## config.mk

```make
export PLATFORM = asap7
export DESIGN_NAME = gate_vector_sequencer_flat
export DESIGN_NICKNAME = d
export VERILOG_FILES = /design/src/rtl/gate_vector_sequencer_pkg.sv /design/src/rtl/gate_vector_sequencer_if.sv /design/src/rtl/gate_seq_hold_cnt.sv /design/src/rtl/gate_vector_sequencer.sv /design/src/flat_wrapper.sv
export SDC_FILE = /design/constraint.sdc
export NUM_CORES = 1
export LEC_CHECK = 0
export ABC_CLOCK_PERIOD_IN_PS = 425
export BUFFER_PORTS_ARGS = -buffer_cell BUFx2_ASAP7_75t_R
export CORE_UTILIZATION = 45
export CORNER = TC
export DETAILED_ROUTE_END_ITERATION = 8
export PLACE_DENSITY = 0.78
export SYNTH_ARGS = -nofsm -noshare
export SYNTH_HDL_FRONTEND = slang
export SYNTH_SLANG_ARGS = --single-unit
```

## constraint.sdc

```tcl
# times in ps, capacitances in fF
create_clock -name clk -period 425 [get_ports clk]
set_input_delay 42.5 -clock clk [delete_from_list [all_inputs] [get_ports clk]]
set_output_delay 42.5 -clock clk [all_outputs]
set_load 5 [all_outputs]
```

## src/rtl/gate_vector_sequencer_pkg.sv

```systemverilog
// Shared types and constants for the gate vector sequencer.
// Optional feature macro: GATE_SEQ_SIG_EN (capture signature).
package gate_seq_pkg;

  // Sequencer FSM states
  typedef enum logic [1:0] {
    ST_IDLE  = 2'd0,
    ST_APPLY = 2'd1,
    ST_DONE  = 2'd2
  } state_t;

  localparam int unsigned SIG_W     = 16;
  localparam logic [SIG_W-1:0] SIG_TAP = 16'hB400;
  localparam int unsigned DEF_VEC_W = 4;
  localparam int unsigned DEF_OUT_W = 10;

  // Index width for n vectors, never narrower than one bit
  function automatic int unsigned idx_width(input int unsigned n);
    return (n > 1) ? $clog2(n) : 1;
  endfunction

  // One signature step: LFSR shift with tap feedback, then fold in the capture
  function automatic logic [SIG_W-1:0] sig_next(input logic [SIG_W-1:0] s,
                                               input logic [SIG_W-1:0] din);
    return {s[SIG_W-2:0], ^(s & SIG_TAP)} ^ din;
  endfunction

endpackage

```

## src/rtl/gate_vector_sequencer_if.sv

```systemverilog
// Config/capture bus between the test master and the gate vector sequencer.
interface gate_vector_sequencer_if
  import gate_seq_pkg::*;
#(
  parameter int unsigned NUM_VEC = 5,
  parameter int unsigned VEC_W   = DEF_VEC_W,
  parameter int unsigned OUT_W   = DEF_OUT_W
);
  localparam int unsigned IDX_W = idx_width(NUM_VEC);

  logic                     start;
  logic [NUM_VEC*VEC_W-1:0] vec_table;
  logic                     cap_valid;
  logic [OUT_W-1:0]         cap_data;
  logic [IDX_W-1:0]         cap_idx;
  logic                     busy;
  logic                     done;
  logic [SIG_W-1:0]         sig;

  modport master (
    output start, vec_table,
    input  cap_valid, cap_data, cap_idx, busy, done, sig
  );

  modport slave (
    input  start, vec_table,
    output cap_valid, cap_data, cap_idx, busy, done, sig
  );
endinterface

```

## src/rtl/gate_seq_hold_cnt.sv

```systemverilog
// Hold-window counter: counts cycles a vector has been applied, flags the last one.
module gate_seq_hold_cnt #(
  parameter int unsigned HOLD_CYC = 2
) (
  input  logic clk,
  input  logic reset,
  input  logic clr,
  input  logic en,
  output logic tc_c
);
  localparam int unsigned CNT_W = (HOLD_CYC > 1) ? $clog2(HOLD_CYC) : 1;
  localparam logic [CNT_W-1:0] TC_VAL = CNT_W'(HOLD_CYC - 1);

  logic [CNT_W-1:0] hcnt;

  assign tc_c = (hcnt == TC_VAL);

  // Count while enabled, wrap to zero at terminal count
  always_ff @(posedge clk) begin
    if (reset || clr) begin
      hcnt <= '0;
    end else if (en) begin
      hcnt <= tc_c ? '0 : hcnt + CNT_W'(1);
    end
  end
endmodule

```

## src/rtl/gate_vector_sequencer.sv

```systemverilog
// Gate vector sequencer: drives a table of vectors into the gate block, holds
// each for HOLD_CYC cycles and captures the gate output once per vector.
// Optional feature macro: GATE_SEQ_SIG_EN (16-bit capture signature on bus.sig).
module gate_vector_sequencer
  import gate_seq_pkg::*;
#(
  parameter int unsigned NUM_VEC  = 5,
  parameter int unsigned HOLD_CYC = 2,
  parameter int unsigned VEC_W    = DEF_VEC_W,
  parameter int unsigned OUT_W    = DEF_OUT_W
) (
  input  logic                 clk,
  input  logic                 reset,
  gate_vector_sequencer_if.slave bus,
  output logic [VEC_W-1:0]     gate_in,
  input  logic [OUT_W-1:0]     gate_out
);
  localparam int unsigned IDX_W = idx_width(NUM_VEC);
  localparam logic [IDX_W-1:0] LAST_IDX = IDX_W'(NUM_VEC - 1);

  state_t           state;
  logic [IDX_W-1:0] idx;
  logic             hold_tc_c;
  logic             cnt_en_c;
  logic [VEC_W-1:0] vec_next_c;

  assign cnt_en_c   = (state == ST_APPLY);
  assign vec_next_c = bus.vec_table[(32'(idx) + 32'd1) * VEC_W +: VEC_W];

  gate_seq_hold_cnt #(
    .HOLD_CYC (HOLD_CYC)
  ) u_hold_cnt (
    .clk   (clk),
    .reset (reset),
    .clr   (!cnt_en_c),
    .en    (cnt_en_c),
    .tc_c  (hold_tc_c)
  );

  // Sequencer FSM with registered vector drive, capture and handshake outputs
  always_ff @(posedge clk) begin
    if (reset) begin
      state         <= ST_IDLE;
      idx           <= '0;
      gate_in       <= '0;
      bus.cap_valid <= 1'b0;
      bus.cap_data  <= '0;
      bus.cap_idx   <= '0;
      bus.busy      <= 1'b0;
      bus.done      <= 1'b0;
    end else begin
      bus.cap_valid <= 1'b0;
      bus.done      <= 1'b0;
      case (state)
        ST_IDLE: begin
          gate_in <= '0;
          if (bus.start) begin
            state    <= ST_APPLY;
            idx      <= '0;
            gate_in  <= bus.vec_table[VEC_W-1:0];
            bus.busy <= 1'b1;
          end
        end
        ST_APPLY: begin
          if (hold_tc_c) begin
            bus.cap_data  <= gate_out;
            bus.cap_idx   <= idx;
            bus.cap_valid <= 1'b1;
            if (idx != LAST_IDX) begin
              idx     <= idx + IDX_W'(1);
              gate_in <= vec_next_c;
            end else begin
              gate_in  <= '0;
              bus.done <= 1'b1;
              bus.busy <= 1'b0;
              state    <= ST_DONE;
            end
          end
        end
        ST_DONE: begin
          state <= ST_IDLE;
        end
        default: begin
          state <= ST_IDLE;
        end
      endcase
    end
  end

`ifdef GATE_SEQ_SIG_EN
  logic [SIG_W-1:0] sig_q;

  // Signature: cleared on run start, folded with each captured gate output
  always_ff @(posedge clk) begin
    if (reset) begin
      sig_q <= '0;
    end else if (state == ST_IDLE && bus.start) begin
      sig_q <= '0;
    end else if (state == ST_APPLY && hold_tc_c) begin
      sig_q <= sig_next(sig_q, SIG_W'(gate_out));
    end
  end

  assign bus.sig = sig_q;
`else
  assign bus.sig = '0;
`endif

endmodule

```

## src/flat_wrapper.sv

```systemverilog
// flat-port wrapper written by rule: the top's interface ports become plain ports
module gate_vector_sequencer_flat import gate_seq_pkg::*;
#(
  parameter int unsigned NUM_VEC  = 5,
  parameter int unsigned HOLD_CYC = 2,
  parameter int unsigned VEC_W    = DEF_VEC_W,
  parameter int unsigned OUT_W    = DEF_OUT_W
)
  (clk, reset, gate_in, gate_out, bus_start, bus_vec_table, bus_cap_valid, bus_cap_data, bus_cap_idx, bus_busy, bus_done, bus_sig);
  gate_vector_sequencer_if #(.NUM_VEC(NUM_VEC), .VEC_W(VEC_W), .OUT_W(OUT_W)) bus_i ();
  input  logic clk;
  input  logic reset;
  output logic [VEC_W-1:0] gate_in;
  input  logic [OUT_W-1:0] gate_out;
  input wire logic [$bits(bus_i.start)-1:0] bus_start;
  input wire logic [$bits(bus_i.vec_table)-1:0] bus_vec_table;
  output wire logic [$bits(bus_i.cap_valid)-1:0] bus_cap_valid;
  output wire logic [$bits(bus_i.cap_data)-1:0] bus_cap_data;
  output wire logic [$bits(bus_i.cap_idx)-1:0] bus_cap_idx;
  output wire logic [$bits(bus_i.busy)-1:0] bus_busy;
  output wire logic [$bits(bus_i.done)-1:0] bus_done;
  output wire logic [$bits(bus_i.sig)-1:0] bus_sig;
  assign bus_i.start = bus_start;
  assign bus_i.vec_table = bus_vec_table;
  assign bus_cap_valid = bus_i.cap_valid;
  assign bus_cap_data = bus_i.cap_data;
  assign bus_cap_idx = bus_i.cap_idx;
  assign bus_busy = bus_i.busy;
  assign bus_done = bus_i.done;
  assign bus_sig = bus_i.sig;
  gate_vector_sequencer #(.NUM_VEC(NUM_VEC), .HOLD_CYC(HOLD_CYC), .VEC_W(VEC_W), .OUT_W(OUT_W)) u_core (.clk(clk), .reset(reset), .bus(bus_i), .gate_in(gate_in), .gate_out(gate_out));
endmodule
```

==> implementation parameters <==
Parameter                              Value

Status
  Status ... finished clean

STA
  Setup TNS after final layout ... 0 ps
  Max-slew headroom at the worst pin ... 55.4%
  Minimum period implied by the final worst setup slack ... 280 ps
  RSZ-0062 raised after global routing ... false
  Number of slew-limit violations in the final report ... 0
  Count of endpoints failing hold in the final timing report ... 0
  Worst setup skew after layout ... 4.93 ps
  Fmax ... 3.57 GHz
  Number of endpoints failing setup at the final stage ... 0
  Final period utilization ... 66.0%
  Slew of the pin with the lowest slew margin ... 143 ps

Global route
  Pin count of the biggest net entering global routing ... 20
  First-pass GRT wire length ... 615 microns
  Remaining Overflow, GRT ... 0
  Via count of the first global-routing pass ... 1419
  GRT Overall Usage ... 6.16%

Routing
  Drt initial violations ... 24
  Post-detailed-routing wire length ... 379 microns
  M2 routed wirelength after detailed routing ... 151 microns
  Vias/cell ... 5.61
  Detailed-routed wire length on M3 ... 151 microns
  Detailed-routing iteration count for the pre-antenna-repair pass ... 2
  DRC violations left ... 0
  Total length of routed M4 wires ... 52 microns
  DR WL/cell ... 1.41 microns
  Detailed-route via count ... 1509
  Antenna Violating Nets Remaining ... 0

Logic synthesis
  Total standard cell area after synthesis ... 20.6 sq um
  Top post-synthesis cells by area ... DFFHQNx1_ASAP7_75t_R, OA211x2_ASAP7_75t_R, NAND2x1_ASAP7_75t_R, INVx1_ASAP7_75t_R, BUFx2_ASAP7_75t_R
  Count of state elements after synthesis ... 26
  Total of warnings raised by yosys ... 1
  Cell variety after synth ... 23
  Main combinational cell family by area after synthesis ... compound AO/OA/AOI/OAI gates
  Share of Yosys cell area claimed by the top area cell type ... 36.9%
  Share of the synthesized area in compound gates (AO/OA/AOI/OAI) ... 22.4%
  Post-synthesis sequential area ratio ... 36.9%
  Synth Area per Inst ... 0.118 sq um
  Post-synth top area cell ... DFFHQNx1_ASAP7_75t_R
  Number of standard cells after synthesis ... 175
  Adder and majority cell fraction of the synthesized area ... 0%
  Simple-gate portion of the synthesized area ... 22.3%
  Fraction of synthesized cell area in xor and xnor cells ... 0%

CTS
  TritonCTS buffer count ... 3
  Total setup buffers inserted after CTS ... 0
  Clk Latency, worst-skew pair ... 51 ps
  CTS tree ... done
  Post-CTS clock slew at the launch and capture registers of the worst setup and hold paths ... 46 ps
  CTS Root Buffer Type ... BUFx2_ASAP7_75t_R
  Number of hold buffers added after cts ... 0
  CTS HTree Levels ... 1
  Number of sinks on the clock net ... 26
  Maximum root-to-sink buffer count ... 2
  Total of cells resized after clock tree synthesis ... 0

Final layout
  Growth of design area from synthesis to finish ... 19.8%
  Final net count ... 255
  Commonest cells after routing, fill and taps aside ... BUFx2_ASAP7_75t_R, INVx1_ASAP7_75t_R, DFFHQNx1_ASAP7_75t_R
  Post-route cell area ... 24.6 sq um
  Share of final-layout standard cells stronger than drive strength 1 ... 38.5%
  Most common library cell in the layout ignoring fill and taps ... BUFx2_ASAP7_75t_R
  Post-Layout Cell Count ... 269
  Count of inserted antenna diode cells ... 0

Worst setup path
  Crit Path Max Fanout ... 15
  Type of element capturing the critical path ... flip-flop
  Data required time of the critical path ... 465 ps
  CP Class ... reg -> reg
  CP startpoint kind ... flip-flop
  Crit path DAT ... 320 ps

Place
  Placed cell count ... 265
  Last weighted congestion value of the routability-driven placer ... 0.488
  Number of I/O port buffers ... 52
  Detailed placer's ending HPWL ... 300 microns
  Instance area at placement ... 24.3 sq um

Flow run
  # Max-Cap Violations ... 0

Power
  Peak supply drop ... 1.61 mV
  Design Power ... 0.146 mW
  Pwr Density ... 5930 nW/um^2
  Leakage power ... 20.0 nW

Die
  Initial Util ... 47.4%
  Die ar. ... 76.8 sq um
  I/O pin count ... 69
  Core Footprint ... 43.4 sq um
  Die X-Extent ... 8.76 microns
  Count of standard-cell rows ... 24
  Die H ... 8.76 microns

Worst hold path
  Worst hold path class ... in -> reg
## final timing paths
kind | slack, ps | from | cells past startpoint | to
setup / recovery | 145 | u_core.state[1] | 5 | u_core.bus.cap_idx[0]
hold / removal | 13 | bus_vec_table[0] | 3 | u_core.gate_in[0]
setup reg to reg | 145 | u_core.state[1] | 5 | u_core.bus.cap_idx[0]
hold reg to reg | 61 | u_core.gate_in[1] | 1 | u_core.gate_in[1]
## cell type report
cell class	instances	area, sq um
fill	246	18.7
tie	16	0.700
tap	48	1.40
clock buffer	3	0.219
clock inverter	1	0.0729
sequential	26	7.58
inverter	36	1.60
timing repair buffer	53	3.88
multi-input combinational	86	9.19
## synth_stat cells (all sizes together)
master	number
BUF	26
OR2	2
AOI21	4
NOR3	1
INV	36
AND2	3
TIELO	1
NAND2	22
AO21	1
AND4	3
OAI21	3
DFFHQN	26
OA211	22
AND3	1
AOI221	5
AO32	1
OR3	10
OR5	2
OR4	2
NOR2	4
## layer usage
layer | global-route usage (%) | vias up | part of all wire [%]
M1 | - | 635 | -
M7 | 0 | - | 0
M4 | 3.54 | 28 | 14
M2 | 13.4 | 747 | 40
M6 | 0 | 0 | 0
M5 | 2.86 | 0 | 6.1
M3 | 10.6 | 99 | 40
## per-stage QoR
| step | util [%] | hold WS (ps) | setup slack (ps) |
|---|---|---|---|
| floorplan | - | 54.7 | 199 |
| global placement | 56.1 | 62.0 | 157 |
| detailed placement | 56.1 | 61.4 | 152 |
| CTS | 56.8 | 12.9 | 146 |
| global route | 56.8 | 10.7 | 134 |
| finish | 56.8 | 13.0 | 145 |
## power breakdown
| group | internal (mW) | total (mW) | switching, mW |
|---|---|---|---|
| combinational | 0.0143 | 0.0354 | 0.0211 |
| clock | 0.00839 | 0.0309 | 0.0225 |
| sequential | 0.0761 | 0.0798 | 0.00363 |
## worst max-delay path, stage by stage (launching register included)
cell	delay (ps)
DFFHQNx1_ASAP7_75t_R	82
INVx3_ASAP7_75t_R	15
OR3x1_ASAP7_75t_R	68
BUFx3_ASAP7_75t_R	52
NAND2x1_ASAP7_75t_R	17
OA211x2_ASAP7_75t_R	28
## flip-flops by register name (all words and copies together) (netlist names)
| name | cells |
|---|---|
| u_core.bus.cap_data | 10 |
| u_core.gate_in | 4 |
| u_core.bus.cap_idx | 3 |
| u_core.idx | 3 |
| u_core.state | 2 |
| u_core.bus.busy | 1 |
| u_core.bus.cap_valid | 1 |
| u_core.bus.done | 1 |
| u_core.u_hold_cnt.tc_c | 1 |
## cells by family after synthesis
kind of cell | after synthesis
and+or+nand+nor | 50
other | 1
DFF | 26
buffers and inverters | 62
AOI/OAI and AO/OA | 36
Power figures use the tool's default switching activity.
